$ cat config.mk
export PLATFORM = ihp-sg13g2
export DESIGN_NAME = t05_sd_block_reader
export DESIGN_NICKNAME = d
export VERILOG_FILES = /design/src/rtl/t05_sd_block_reader.sv
export SDC_FILE = /design/constraint.sdc
export NUM_CORES = 1
export LEC_CHECK = 0
export ABC_CLOCK_PERIOD_IN_PS = 1500
export BUFFER_PORTS_ARGS = -buffer_cell sg13g2_buf_2
export CORE_MARGIN = 35
export CORE_UTILIZATION = 50
export CTS_BUF_LIST = sg13g2_buf_8 sg13g2_buf_16
export CTS_CLUSTER_SIZE = 7
export DETAILED_ROUTE_END_ITERATION = 10
export PLACE_DENSITY = 0.72
export SYNTH_ARGS = -nofsm -noshare
export SYNTH_HDL_FRONTEND = slang
export SYNTH_SLANG_ARGS = --single-unit
$ cat constraint.sdc
create_clock -name clk -period 1.5 [get_ports clk]
set_input_delay 0.3 -clock clk [delete_from_list [all_inputs] [get_ports clk]]
set_output_delay 0.3 -clock clk [all_outputs]
set_load 0.03 [all_outputs]
$ cat src/rtl/t05_sd_block_reader.sv
// t05_sd_block_reader
// Consumes the byte stream of an SD multi-block read (CMD18) coming from the
// SPI stage. It hunts for the 0xFE start token, forwards BLOCK_BYTES payload
// bytes per block into an output FIFO, discards the two CRC bytes, counts
// completed blocks, and raises read_stop so the SPI stage can issue CMD12.
//
// Ports:
//   clk, nrst              clock, asynchronous active-low reset
//   start, num_blocks      begin a read of num_blocks blocks (sampled on start)
//   byte_in, byte_valid    received byte and its one-cycle strobe
//   data_out, data_valid   FIFO head byte and FIFO-not-empty
//   data_ready             consumer accepts data_out
//   read_stop              request to the SPI stage to send CMD12
//   blocks_done            completed block count
//   busy, done             not-idle flag, one-cycle completion pulse
//   token_err, overrun     sticky error flags, cleared by the next start
module t05_sd_block_reader #(
  parameter int BLOCK_BYTES   = 512,
  parameter int FIFO_DEPTH    = 16,
  parameter int TOKEN_TIMEOUT = 1024,
  parameter int STOP_HOLD     = 64
) (
  input  logic        clk,
  input  logic        nrst,
  input  logic        start,
  input  logic [15:0] num_blocks,
  input  logic [7:0]  byte_in,
  input  logic        byte_valid,
  output logic [7:0]  data_out,
  output logic        data_valid,
  input  logic        data_ready,
  output logic        read_stop,
  output logic [15:0] blocks_done,
  output logic        busy,
  output logic        done,
  output logic        token_err,
  output logic        overrun
);

  localparam int BC_W = (BLOCK_BYTES > 1) ? $clog2(BLOCK_BYTES) : 1;
  localparam int WC_W = $clog2(TOKEN_TIMEOUT + 1);
  localparam int SC_W = $clog2(STOP_HOLD + 1);
  localparam int AW   = (FIFO_DEPTH > 1) ? $clog2(FIFO_DEPTH) : 1;
  localparam int CW   = $clog2(FIFO_DEPTH + 1);

  localparam logic [BC_W-1:0] BYTE_LAST = BC_W'(BLOCK_BYTES - 1);
  localparam logic [WC_W-1:0] WAIT_LAST = WC_W'(TOKEN_TIMEOUT - 1);
  localparam logic [SC_W-1:0] STOP_LAST = SC_W'(STOP_HOLD - 1);
  localparam logic [SC_W-1:0] STOP_MAX  = SC_W'(STOP_HOLD);
  localparam logic [CW-1:0]   FIFO_FULL = CW'(FIFO_DEPTH);

  typedef enum logic [2:0] {
    ST_IDLE       = 3'd0,
    ST_WAIT_TOKEN = 3'd1,
    ST_DATA       = 3'd2,
    ST_CRC        = 3'd3,
    ST_STOP       = 3'd4,
    ST_DONE       = 3'd5
  } state_t;

  state_t          state_r, state_next;
  logic [15:0]     num_r, num_next;
  logic [15:0]     blocks_done_r, blocks_next;
  logic [BC_W-1:0] byte_cnt_r, byte_cnt_next;
  logic [WC_W-1:0] wait_cnt_r, wait_cnt_next;
  logic            crc_cnt_r, crc_cnt_next;
  logic [SC_W-1:0] stop_cnt_r, stop_cnt_next;
  logic            token_err_r, tok_err_next;
  logic            busy_r, read_stop_r, done_r;
  logic            fifo_clr_s, push_req_s;

  // FIFO storage and control
  logic [7:0]      mem_r [FIFO_DEPTH];
  logic [AW-1:0]   wr_ptr_r, rd_ptr_r, rd_next_s;
  logic [CW-1:0]   count_r, cnt_after_pop_s, count_next_s;
  logic [7:0]      data_out_r, head_s;
  logic            data_valid_r, overrun_r;
  logic            pop_s, push_s, drop_s;

  // Next-state logic and per-state counter updates.
  always_comb begin
    state_next    = state_r;
    num_next      = num_r;
    blocks_next   = blocks_done_r;
    byte_cnt_next = byte_cnt_r;
    wait_cnt_next = wait_cnt_r;
    crc_cnt_next  = crc_cnt_r;
    stop_cnt_next = {SC_W{1'b0}};
    tok_err_next  = token_err_r;
    fifo_clr_s    = 1'b0;
    push_req_s    = 1'b0;
    case (state_r)
      ST_IDLE: begin
        // A byte arriving together with start is deliberately ignored here.
        if (start) begin
          num_next      = num_blocks;
          blocks_next   = 16'd0;
          tok_err_next  = 1'b0;
          fifo_clr_s    = 1'b1;
          wait_cnt_next = {WC_W{1'b0}};
          byte_cnt_next = {BC_W{1'b0}};
          crc_cnt_next  = 1'b0;
          if (num_blocks == 16'd0) begin
            state_next = ST_DONE;
          end else begin
            state_next = ST_WAIT_TOKEN;
          end
        end else begin
          state_next = ST_IDLE;
        end
      end
      ST_WAIT_TOKEN: begin
        if (byte_valid) begin
          if (byte_in == 8'hFE) begin
            state_next    = ST_DATA;
            byte_cnt_next = {BC_W{1'b0}};
            wait_cnt_next = {WC_W{1'b0}};
          end else if (byte_in == 8'hFF) begin
            if (wait_cnt_r == WAIT_LAST) begin
              tok_err_next = 1'b1;
              state_next   = ST_STOP;
            end else begin
              wait_cnt_next = wait_cnt_r + WC_W'(1);
            end
          end else if (byte_in[7:4] == 4'h0) begin
            // SD data-error token
            tok_err_next = 1'b1;
            state_next   = ST_STOP;
          end else begin
            state_next = ST_WAIT_TOKEN;
          end
        end else begin
          state_next = ST_WAIT_TOKEN;
        end
      end
      ST_DATA: begin
        if (byte_valid) begin
          push_req_s = 1'b1;
          if (byte_cnt_r == BYTE_LAST) begin
            state_next    = ST_CRC;
            byte_cnt_next = {BC_W{1'b0}};
            crc_cnt_next  = 1'b0;
          end else begin
            byte_cnt_next = byte_cnt_r + BC_W'(1);
          end
        end else begin
          state_next = ST_DATA;
        end
      end
      ST_CRC: begin
        if (byte_valid) begin
          if (crc_cnt_r) begin
            crc_cnt_next  = 1'b0;
            blocks_next   = blocks_done_r + 16'd1;
            wait_cnt_next = {WC_W{1'b0}};
            if ((blocks_done_r + 16'd1) == num_r) begin
              state_next = ST_STOP;
            end else begin
              state_next = ST_WAIT_TOKEN;
            end
          end else begin
            crc_cnt_next = 1'b1;
          end
        end else begin
          state_next = ST_CRC;
        end
      end
      ST_STOP: begin
        // Cycle counter saturates so a slow consumer cannot wrap it.
        if (stop_cnt_r == STOP_MAX) begin
          stop_cnt_next = stop_cnt_r;
        end else begin
          stop_cnt_next = stop_cnt_r + SC_W'(1);
        end
        if ((stop_cnt_r >= STOP_LAST) && (count_r == {CW{1'b0}})) begin
          state_next = ST_DONE;
        end else begin
          state_next = ST_STOP;
        end
      end
      ST_DONE: begin
        state_next = ST_IDLE;
      end
      default: begin
        state_next = ST_IDLE;
      end
    endcase
  end

  // FSM state, counters and the status outputs derived from them.
  always_ff @(posedge clk or negedge nrst) begin
    if (!nrst) begin
      state_r       <= ST_IDLE;
      num_r         <= 16'd0;
      blocks_done_r <= 16'd0;
      byte_cnt_r    <= {BC_W{1'b0}};
      wait_cnt_r    <= {WC_W{1'b0}};
      crc_cnt_r     <= 1'b0;
      stop_cnt_r    <= {SC_W{1'b0}};
      token_err_r   <= 1'b0;
      busy_r        <= 1'b0;
      read_stop_r   <= 1'b0;
      done_r        <= 1'b0;
    end else begin
      state_r       <= state_next;
      num_r         <= num_next;
      blocks_done_r <= blocks_next;
      byte_cnt_r    <= byte_cnt_next;
      wait_cnt_r    <= wait_cnt_next;
      crc_cnt_r     <= crc_cnt_next;
      stop_cnt_r    <= stop_cnt_next;
      token_err_r   <= tok_err_next;
      // busy and read_stop track the state they describe, cycle for cycle.
      busy_r        <= (state_next != ST_IDLE);
      read_stop_r   <= (state_next == ST_STOP);
      // done is registered off the DONE state, so it pulses as the FSM
      // returns to IDLE: two cycles after a start with num_blocks == 0.
      done_r        <= (state_r == ST_DONE);
    end
  end

  // FIFO push/pop decisions and the value the head register takes next.
  always_comb begin
    pop_s  = data_valid_r && data_ready;
    // A full FIFO still accepts a push when the head leaves in the same cycle.
    push_s = push_req_s && ((count_r != FIFO_FULL) || pop_s);
    drop_s = push_req_s && !push_s;
    cnt_after_pop_s = count_r - {{(CW-1){1'b0}}, pop_s};
    count_next_s    = cnt_after_pop_s + {{(CW-1){1'b0}}, push_s};
    rd_next_s       = rd_ptr_r + {{(AW-1){1'b0}}, pop_s};
    if (count_next_s == {CW{1'b0}}) begin
      head_s = 8'h00;
    end else if (cnt_after_pop_s == {CW{1'b0}}) begin
      // The only remaining entry is the one being written right now.
      head_s = byte_in;
    end else begin
      head_s = mem_r[rd_next_s];
    end
  end

  // FIFO storage, pointers, registered head and overrun flag.
  always_ff @(posedge clk or negedge nrst) begin
    if (!nrst) begin
      for (int i = 0; i < FIFO_DEPTH; i++) begin
        mem_r[i] <= 8'h00;
      end
      wr_ptr_r     <= {AW{1'b0}};
      rd_ptr_r     <= {AW{1'b0}};
      count_r      <= {CW{1'b0}};
      data_out_r   <= 8'h00;
      data_valid_r <= 1'b0;
      overrun_r    <= 1'b0;
    end else if (fifo_clr_s) begin
      wr_ptr_r     <= {AW{1'b0}};
      rd_ptr_r     <= {AW{1'b0}};
      count_r      <= {CW{1'b0}};
      data_out_r   <= 8'h00;
      data_valid_r <= 1'b0;
      overrun_r    <= 1'b0;
    end else begin
      if (push_s) begin
        mem_r[wr_ptr_r] <= byte_in;
        wr_ptr_r        <= wr_ptr_r + AW'(1);
      end else begin
        wr_ptr_r <= wr_ptr_r;
      end
      rd_ptr_r     <= rd_next_s;
      count_r      <= count_next_s;
      data_out_r   <= head_s;
      data_valid_r <= (count_next_s != {CW{1'b0}});
      overrun_r    <= overrun_r | drop_s;
    end
  end

  assign data_out    = data_out_r;
  assign data_valid  = data_valid_r;
  assign read_stop   = read_stop_r;
  assign blocks_done = blocks_done_r;
  assign busy        = busy_r;
  assign done        = done_r;
  assign token_err   = token_err_r;
  assign overrun     = overrun_r;

endmodule

==> summary.txt, run 1 <==
Worst setup path
  – Reg2reg start: blocks_done[5]
  – R2R Setup Slk: 0.04 ns
  – Slowest stage delay, CP: 0.22 ns
  – CP startpoint kind: flop
  – Top Family by Delay on Critical Path: simple AND/OR/NAND/NOR gates
  – Crit path launch: blocks_done[5]
  – CP Capture Type: flop
  – Worst Path Buf+Inv: 1
  – Worst path depth: 8
  – Worst path required time: 1.67 ns
  – Critical-path cell list: nand3_1 > buf_4 > nor4_2 > mux2_1 > a22oi_1 > nand3_1 > o21ai_1 > and2_1
  – Crit path to: read_stop
  – Crit path DAT: 1.63 ns
  – Critical path class: flop to flop
  – Most used cell, CP: nand3_1
  – Worst R2R End: read_stop
  – Slowest cell on crit path: mux2_1
  – R2R depth: 8
  – Crit path max fanout: 5

STA
  – RSZ-0062 raised after global routing: true
  – Hold WS: 0.184 ns
  – Worst-Margin Slew: around 0.27 ns
  – Final Setup Violations: 0
  – Max-fanout violation count: 0
  – Fin. Hold Viols: 0
  – Post-layout min period: 1.46 ns
  – Total negative slack: 0 ns
  – Clk_skew: 0.0126 ns
  – Final slew viol count: 0
  – Slew margin rel.: between 80% and 90%
  – Fmax: 683 MHz
  – Final worst-path cycle share: 97.6%

Synthesis
  – Synth area leaders: dfrbpq_1, mux2_1, o21ai_1, mux4_1, nor2_1
  – Post-Synthesis Net Count: 1076
  – Synth Area per Inst: roughly 20 um^2
  – Post-synth top area cell: dfrbpq_1
  – Mapped Cells: around 1000
  – Primary FF master, synth: dfrbpq_1
  – Synth Warn #: 1
  – Synth top cells by count: dfrbpq_1, mux2_1, o21ai_1
  – Cell variety after synth: 39
  – Synthesized flop and latch total: 218
  – Most common cell in the netlist: dfrbpq_1
  – Post-synth top area share: between 50% and 60%
  – Post-Syn Area: 20700 um^2
  – Seq/Total Area, Yosys: 51.5%

Floorplanning
  – Tap Cells: 0
  – Die X: roughly 270 um
  – Die extent in y: 274 um
  – Core Box Area: 40800 um^2
  – Die Area: between 70000 and 80000 um^2
  – Io pins: 59
  – Placement Rows: 53
  – Starting density of the core: 50.8%

Final layout
  – NumNets Final: 1324
  – Area grow syn2layout: 17.5%
  – Share of cells above drive strength 1: 17.5%
  – Design area: 24400 um^2
  – Diodes inserted: 0
  – Fillers: 1997

Power and ir drop
  – Static leakage: 1210 nW
  – Peak supply drop: 6970 uV
  – Pwr per Cell Area: 762 nW/um^2
  – Total power: around 19 mW

Clocking
  – CTS max path bufs: 3
  – Skew-Pair Late Insertion Delay: 0.30 ns
  – Sink Count: 218
  – H-tree depth: 3
  – CTS root buffer: buf_8
  – CTS hold repair buffers: 0
  – Clk slew on worst S/H paths: 0.02 ns
  – Inserted Clock Buffers: around 40
  – CTS tree: done

Global route
  – Grt Metal2 use: 17.0%
  – Congestion Overflow GR: 0
  – Vias in the first global route: 8750
  – Largest net degree at the start of global routing: 9
  – Initial antenna violation count: 0
  – Global routing usage on Metal3: 11.0%
  – First-pass GRT wire length: 61800 um
  – Grt Metal4 use: 0.191%
  – GRT Util Overall: around 7%
  – Gr busiest metal: Metal2

Min path
  – Hold crit path type: primary input to flop
  – Hold Path Stages: 3

Routing
  – Detail Route Antenna Nets: 0
  – Vias post-DR: 8642
  – DRC: 0
  – Drt pass-1 iters: 5
  – Routed WL per cell: 30.9 um
  – Avg Vias per Cell: 6.65
  – Number of DRC markers in iteration 0: between 500 and 600
  – Final WL: 40200 um

Placement
  – DP Area: 22500 um^2
  – Detailed placer's ending HPWL: around 31000 um
  – GP Congestion: 0.524
  – Buffers on Ports: 58

Status
  – Outcome: completed

Flow run
  – Max-cap viol count: 0
## how the worst min path moves through the flow
stage / to / slack (ns) / startpoint
after global placement: wait_cnt_r[10] / 0.27 / wait_cnt_r[10]
final: num_r[14] / 0.18 / num_blocks[14]
after global routing: num_r[14] / 0.15 / num_blocks[14]
after CTS: num_r[14] / 0.15 / num_blocks[14]
after floorplan: wait_cnt_r[10] / 0.25 / wait_cnt_r[10]
after detailed placement: wait_cnt_r[10] / 0.27 / wait_cnt_r[10]
## per-stage QoR
step           setup WS, ns  std cells  util [%]
2_1_floorplan       -0.0299       1047         -
3_3_place_gp         -0.163       1241      55.1
3_5_place_dp         -0.210       1241      55.1
4_1_cts             0.00295       1289      59.4
5_1_grt             -0.0473       1299      59.7
6_report             0.0367       1299      59.7
## worst register-to-register path, stage by stage, from the launching register on
cell and delay, ns:
dfrbpq_1 0.19, nand3_1 0.11, buf_4 0.11, nor4_2 0.19, mux2_1 0.22, a22oi_1 0.15
nand3_1 0.12, o21ai_1 0.13, and2_1 0.12
## kinds of logic (layout without fill, tap and decap cells)
group / count (synthesis) / in the layout / synth area share, %
muxes: 179 / 179 / 17.6
buffers and inverters: 123 / 375 / 6.02
xor gates and xnor gates: 39 / 39 / 2.73
and+or+nand+nor: 319 / 319 / 14.2
DFF: 218 / 218 / 51.5
AOI/OAI and AO/OA: 169 / 169 / 7.88
## final cells by class
class                      instances  area (um^2)  share of cell area, %
sequential                       218        10700                   43.9
clock buffer                      42         1710                   7.02
timing repair buffer             302         2950                   12.1
clock inverter                     5         27.2                  0.112
inverter                          26          142                  0.581
multi-input combinational        706         8830                   36.3
## placed cells by master (no fill, tap or decap), types with 12 or more instances in the layout
cell,netlist,layout
nand2_1,51,50
o21ai_1,97,97
nor2_1,82,79
dfrbpq_1,218,210
mux2_1,153,153
and2_1,18,17
a21oi_1,47,45
a221oi_1,13,13
buf_2,25,98
buf_1,44,161
nand2b_1,20,20
mux4_1,20,20
xor2_1,12,12
xnor2_1,27,27
inv_1,26,31
nand3_1,36,36
buf_4,11,18
buf_8,17,32
buf_16,0,35
nor3_1,23,22
and3_1,13,12
## state kept, by name, indices dropped and copies added (netlist names), 5 cells and up
register / count
num_r: 16
count_r: 5
wait_cnt_r: 11
blocks_done: 16
stop_cnt_r: 7
data_out: 8
byte_cnt_r: 9
mem_r: 128
## what timing repair did
item                       4_1_cts  5_1_grt
setup endpoints to repair        1       26
pin swaps                        2       11
gates resized for setup          1       19
setup buffers                    1       10
## power breakdown
group / switching (mW) / total, mW / internal [mW]
sequential: 0.207 / 8.71 / 8.50
clock: 1.80 / 5.44 / 3.64
combinational: 2.07 / 4.42 / 2.35
total: 4.08 / 18.6 / 14.5
## per-layer routing
metal | wire, um | share of wire (%)
Metal2 | 21200 | 53
Metal3 | 17700 | 44
Metal4 | 1260 | 3.1
Metal5 | 0 | 0
Power figures use the tool's default switching activity.
==> run 2, diff against run 1 <==
==> constraint.sdc (replaced) <==
create_clock -name clk -period 1.5 [get_ports clk]
set_input_delay 0.3 -clock clk [delete_from_list [all_inputs] [get_ports clk]]
set_output_delay 0.3 -clock clk [all_outputs]
set_load 0.005 [all_outputs]
==> run 2 against run 1 <==
  * The run now ends with negative setup slack unresolved
  * Total power down 0.26%
  * Count of clock-buffer cells in the layout is the same
  * Maximum frequency fell by 2.9%
  * Sequential power about the same
  * Setup slack got worse by 0.043 ns
  * Cell count fell by 0.77%
  * Hold slack better by 0.0040 ns
  * Wire length hardly changed
  * Register-to-register slack worse by 0.04 ns
  * Global-route usage barely moved
  * Sequential cell count is the same
==> summary.txt, run 2 (synthesis results as in run 1) <==
Status
  – Outcome: complete, but fails checks
  – Failing checks: negative setup slack

STA
  – Fin. Hold Viols: 0
  – Final slew viol count: 0
  – Final WS setup: -0.00670 ns
  – Post-layout min period: roughly 1.5 ns
  – Clk_skew: 0.0110 ns
  – Worst-Margin Slew: around 0.26 ns
  – Fmax: approximately 660 MHz
  – Total negative slack: -0.00670 ns
  – Final Setup Violations: 1
  – RSZ-0062 raised after global routing: true
  – Max-fanout violation count: 0
  – Slew margin rel.: between 80 and 90%
  – Final worst-path cycle share: 100%

Worst setup path
  – R2R Setup Slk: -0.007 ns
  – Crit path DAT: 1.67 ns
  – Critical path class: flop to flop
  – Reg2reg start: blocks_done[1]
  – CP startpoint kind: flop
  – CP Capture Type: flop
  – R2R depth: 8
  – Worst R2R End: read_stop
  – Worst path required time: 1.66 ns
  – Crit path max fanout: 4

Global route
  – Congestion Overflow GR: 0
  – Initial antenna violation count: 0
  – Largest net degree at the start of global routing: 9
  – GRT Util Overall: 6.88%
  – First-pass GRT wire length: 61400 um
  – Vias in the first global route: 8776

Routing
  – WL Metal2: about 21000 um
  – Vias post-DR: 8434
  – DRC: 0
  – Drt pass-1 iters: 4
  – Routed wl Metal4: between 1000 and 1500 um
  – Metal3 WL: 17800 um
  – Number of DRC markers in iteration 0: 379
  – Detail Route Antenna Nets: 0
  – Routed WL per cell: 31.2 um
  – Avg Vias per Cell: 6.54
  – Final WL: 40200 um
  – Top sig layer: Metal5

Floorplanning
  – Core Box Area: 40800 um^2
  – Starting density of the core: 50.8%
  – Die extent in y: 274 um
  – Io pins: 59
  – Tap Cells: 0
  – Placement Rows: 53
  – Die X: 274 um
  – Die Area: 74900 um^2

Power and ir drop
  – Total power: around 19 mW
  – Static leakage: 1210 nW
  – Peak supply drop: 7820 uV
  – Pwr per Cell Area: 763 nW/um^2

Clocking
  – Inserted Clock Buffers: 41
  – Clk slew on worst S/H paths: 0.02 ns
  – Skew-Pair Late Insertion Delay: 0.29 ns
  – CTS max path bufs: 3
  – Sink Count: 218
  – CTS hold repair buffers: 0
  – CTS root buffer: buf_8
  – H-tree depth: 3
  – CTS tree: done

Min path
  – Hold crit path type: primary input to flop
  – Hold Path Stages: 3
  – Hold Startpoint: num_blocks[8]
  – Hold path endpoint: num_r[8]

Final layout
  – Area grow syn2layout: 17.1%
  – Fillers: 2017
  – Number of flip-flops in the largest register: 128
  – Largest Register: mem_r
  – Leading cell type in the layout, fill and taps excluded: dfrbpq_1
  – Storage cell area: 10700 um^2
  – Diodes inserted: 0
  – Share of cells above drive strength 1: 16.6%
  – Area taken by multi-input logic gates: 8820 um^2
  – Finished Core Util: 59.5%
  – NumNets Final: 1318
  – Most frequent cells in the layout: dfrbpq_1, buf_1, mux2_1

Flow run
  – Max-cap viol count: 0

Placement
  – Buffers on Ports: 58
  – Detailed placer's ending HPWL: between 30000 and 40000 um
  – GP Congestion: 0.519
[run 2: cell types whose count changed in the layout (fill, tap and decap cells not counted)]
| cell | change |
|---|---|
| dfrbpq_1 | +4 |
| dfrbpq_2 | -4 |
| inv_1 | -4 |
| buf_2 | -3 |
| buf_4 | -3 |
| nor2_1 | +2 |
| nor2_2 | -2 |
| buf_16 | +1 |
| buf_8 | -1 |
| nor3_1 | +1 |
| nor3_2 | -1 |
[run 2: worst max-delay path by stage]
| stage | to | start | slack, ns |
|---|---|---|---|
| floorplan | mem_r[70] | byte_valid | -0.03 |
| global placement | data_out[2] | data_ready | -0.14 |
| detailed placement | data_out[2] | data_ready | -0.15 |
| CTS | data_out[2] | data_valid | -0.001 |
| global route | read_stop | blocks_done[2] | -0.09 |
| finish | read_stop | blocks_done[1] | -0.007 |
[run 2: where the power goes]
part | switching (mW) | internal (mW)
registers | 0.221 | 8.50
logic | 1.95 | 2.45
clock network | 1.77 | 3.63
total | 3.94 | 14.6
[run 2: metrics by stage]
stage | setup slack, ns | hold slack, ns | cells | area (um^2)
final | -0.00670 | 0.188 | 1289 | 24300
after floorplan | -0.0299 | 0.251 | 1047 | 20800
after CTS | -0.00107 | 0.163 | 1278 | 24100
after detailed placement | -0.152 | 0.271 | 1232 | 22400
after global placement | -0.141 | 0.269 | 1232 | 22400
after global routing | -0.0926 | 0.167 | 1289 | 24300
[run 2: what timing repair did]
action,in CTS,in global routing
setup endpoints to repair,5,50
pin swaps,3,25
endpoints found under the hold margin,0,0
resized for setup,1,14
setup buffers,3,11
[run 2: layout make-up]
class,count,area share (%)
timing repair buffer,296,12.0
clock buffer,42,7.04
multi-input combinational,706,36.3
inverter,26,0.583
clock inverter,1,0.0224
sequential,218,44.0
[run 2: layer usage]
metal,vias to the layer above,global-route usage (%)
Metal1,4373,-
Metal2,3886,16.8
Metal3,171,11.0
Metal4,4,0.241
Metal5,-,0
[run 2: critical path, stage by stage (launching register included)]
cell,delay [ns]
dfrbpq_2,0.19
nand3_1,0.07
buf_2,0.11
nor4_2,0.21
mux2_1,0.22
a22oi_1,0.15
nand3_1,0.12
o21ai_1,0.16
and2_1,0.14
==> run 3, diff against run 2 <==
- ABC_AREA: default -> 1
- CTS_BUF_LIST: sg13g2_buf_8 sg13g2_buf_16 -> default
==> run 3 against run 2 <==
  * The flow still finishes with violations (negative setup slack)
  * Total power rose by 8.8%
  * Core utilization rose by 9.1 points
  * Register-to-register slack got worse by 0.45 ns
  * Via count rose by 25%
  * Clock skew barely moved
  * Highest routed layer unchanged
==> summary.txt, run 3 <==
STA
  – Final Setup Violations: 28
  – Fmax: 510 MHz
  – Worst-Margin Slew: 0.249 ns
  – Clk_skew: 0.0108 ns
  – Final slew viol count: 0
  – Fin. Hold Viols: 0
  – Final worst-path cycle share: 131%
  – Slew margin rel.: between 90% and 100%
  – Final WS setup: -0.461 ns
  – Post-layout min period: about 2 ns
  – Max-fanout violation count: 0
  – RSZ-0062 raised after global routing: true

Placement
  – Cell count after placement: 1581
  – GP Congestion: 0.479
  – Detailed placer's ending HPWL: 32100 um
  – Buffers on Ports: between 50 and 60

Worst setup path
  – Slowest stage delay, CP: 0.19 ns
  – CP Capture Type: flop
  – R2R Setup Slk: -0.46 ns
  – Worst R2R End: read_stop
  – Crit path max fanout: 3
  – Critical-path cell list: nand3_1 > buf_4 > nor3_2 > nand4_1 > nor3_2 > nand3_1 > buf_4 > buf_1 > nor2_2 > nand2_1 > nand2_2 > xnor2_1 > nor2b_1 > nand3_1 > nand2_1 > a21oi_2 > nor2_2
  – Worst path required time: 1.68 ns
  – CP startpoint kind: flop
  – Slowest cell on crit path: dfrbpq_2
  – R2R depth: 17
  – Most used cell, CP: nand3_1
  – Crit path DAT: 2.14 ns
  – Critical path class: flop to flop
  – Reg2reg start: blocks_done[0]

Final layout
  – Leading cell type in the layout, fill and taps excluded: buf_1
  – NumNets Final: 1754
  – Final cell count without fillers: 1731
  – Area grow syn2layout: 33.8%
  – Finished Core Util: approximately two thirds
  – Share of cells above drive strength 1: a little over a fifth
  – Most frequent cells in the layout: buf_1, o21ai_1, dfrbpq_1
  – Number of flip-flops in the largest register: 128
  – Largest Register: mem_r
  – Diodes inserted: 0

Clocking
  – CTS max path bufs: 3
  – CTS tree: done
  – Skew-Pair Late Insertion Delay: around 0.30 ns
  – Clk slew on worst S/H paths: 0.02 ns
  – CTS root buffer: buf_8
  – H-tree depth: 3
  – Inserted Clock Buffers: 41
  – Sink Count: 218
  – CTS hold repair buffers: 0

Routing
  – Drt pass-1 iters: 5
  – Avg Vias per Cell: 6.09
  – Number of DRC markers in iteration 0: 672
  – DRC: 0
  – Final WL: 44900 um
  – Detail Route Antenna Nets: 0
  – Vias post-DR: 10500
  – Routed WL per cell: 26.0 um

Floorplanning
  – Placement Rows: 51
  – Starting density of the core: about 51%
  – Die X: ~270 um
  – Die Area: 71500 um^2
  – Tap Cells: 0
  – Core Box Area: 38000 um^2
  – Die extent in y: 267 um
  – Io pins: a little under 60

Power and ir drop
  – Comb pwr share: 27.1%
  – Sw Ratio: 25.5%
  – Sequential power share: around 46%
  – Pint: 15.0 mW
  – Pwr per Cell Area: 772 nW/um^2
  – Peak supply drop: around 48000 uV
  – Static leakage: 949 nW
  – Sw power: ~5 mW
  – Clock share of power: 27.2%

Synthesis
  – Post-synth top area cell: dfrbpq_1
  – Synth Warn #: 1
  – Synth top cells by count: nand2_1, dfrbpq_1, o21ai_1
  – Mapped Cells: 1270
  – Most common cell in the netlist: nand2_1
  – Seq/Total Area, Yosys: between 50 and 60%
  – Post-synth top area share: a little over half
  – Synth Area per Inst: 15.3 um^2
  – Primary FF master, synth: dfrbpq_1
  – Post-Syn Area: between 15000 and 20000 um^2
  – Post-Synthesis Net Count: around 1300
  – Synth area leaders: dfrbpq_1, o21ai_1, nand2_1, a21oi_1, nand3_1
  – Synthesized flop and latch total: about 220
  – Cell variety after synth: 30

Global route
  – Congestion Overflow GR: 0
  – Largest net degree at the start of global routing: 9
  – Vias in the first global route: 10300
  – First-pass GRT wire length: around 69000 um
  – Initial antenna violation count: 0
  – GRT Util Overall: under 10%

Status
  – Outcome: complete, but fails checks
  – Failing checks: negative setup slack

Min path
  – Hold crit path type: primary input to flop
  – Hold path endpoint: num_r[9]
  – Hold Startpoint: num_blocks[9]
  – Hold Path Stages: 3

Flow run
  – Max-cap viol count: 0
==> run 3: cell types whose count changed in the layout (fill, tap and decap cells not counted), moves of 27 or more <==
cell     previous run  this run
nand2_1            50       194
mux2_1            153        10
buf_1             161       293
o21ai_1            97       216
inv_1              27        98
nand2_2             2        53
nand3_1            36        78
buf_8              31        65
nor2_1             81        51
a21oi_1            45        72
==> run 3: logic make-up after synthesis <==
logic type | count (synthesis) | synth area share [%]
AND/OR/NAND/NOR | 509 | 21.2
AO/OA/AOI/OAI | 323 | 15.4
flip-flops | 218 | 54.8
buffers and inverters | 192 | 6.38
XOR/XNOR | 18 | 1.34
multiplexers | 10 | 0.931
==> run 3: per-stage QoR <==
step / TNS, ns / instance area (um^2) / power [mW] / worst slack, ns / hold slack (ns)
floorplan: -1.46 / 19600 / 11.8 / -0.236 / 0.252
global placement: -19.50 / 22600 / 13.9 / -0.295 / 0.267
detailed placement: -21.60 / 22600 / 14.0 / -0.388 / 0.271
CTS: -3.70 / 25300 / 19.8 / -0.383 / 0.154
global route: -13.48 / 26100 / 20.9 / -0.613 / 0.152
finish: -7.45 / 26100 / 20.2 / -0.461 / 0.178
==> run 3: per-layer routing <==
| metal | routed length (um) | track usage, % | up-vias | part of all wire [%] |
|---|---|---|---|---|
| Metal1 | - | - | 5306 | - |
| Metal2 | 23500 | 19.8 | 4875 | 52 |
| Metal3 | 19300 | 12.4 | 356 | 43 |
| Metal4 | 2140 | 0.264 | 2 | 4.8 |
| Metal5 | 15 | 0 | - | 0.033 |
==> run 3: worst max path at each step <==
stage,endpoint,from,slack [ns]
finish,read_stop,blocks_done[0],-0.46
global route,busy,blocks_done[1],-0.61
CTS,busy,blocks_done[2],-0.38
detailed placement,busy,blocks_done[2],-0.39
global placement,read_stop,blocks_done[0],-0.29
floorplan,busy,blocks_done[0],-0.24
==> run 3: timing repair <==
item                       4_1_cts  5_1_grt
setup endpoints to repair      159      189
pin swaps                       16       27
setup buffers                  110       30
gates cloned                     0        0
gates resized for setup         38      131
==> run 3: cell type report <==
| type | count | area, um^2 |
|---|---|---|
| inverters | 113 | 651 |
| multi-input cells | 860 | 7940 |
| fillers | 1747 | 11900 |
| clock inverters | 1 | 5.44 |
| flip-flops and latches | 218 | 10700 |
| clock buffers | 48 | 1750 |
| repair buffers | 491 | 5050 |
==> run 3: power groups by stage <==
stage / Clock, mW / Combinational (mW) / Sequential, mW
6_report: 5.48 / 5.46 / 9.21
5_1_grt: 5.69 / 5.98 / 9.26
4_1_cts: 5.48 / 5.13 / 9.20
3_5_place_dp: 0 / 4.73 / 9.25
3_3_place_gp: 0 / 4.64 / 9.23
2_1_floorplan: 0 / 2.66 / 9.16
==> run 3: critical path: cells and delay by family (launching register included) <==
family	cells	cell delay, ns
AOI/OAI and AO/OA	1	0.09
DFF	1	0.19
xor gates and xnor gates	1	0.09
and+or+nand+nor	12	1.20
buffers and inverters	3	0.28
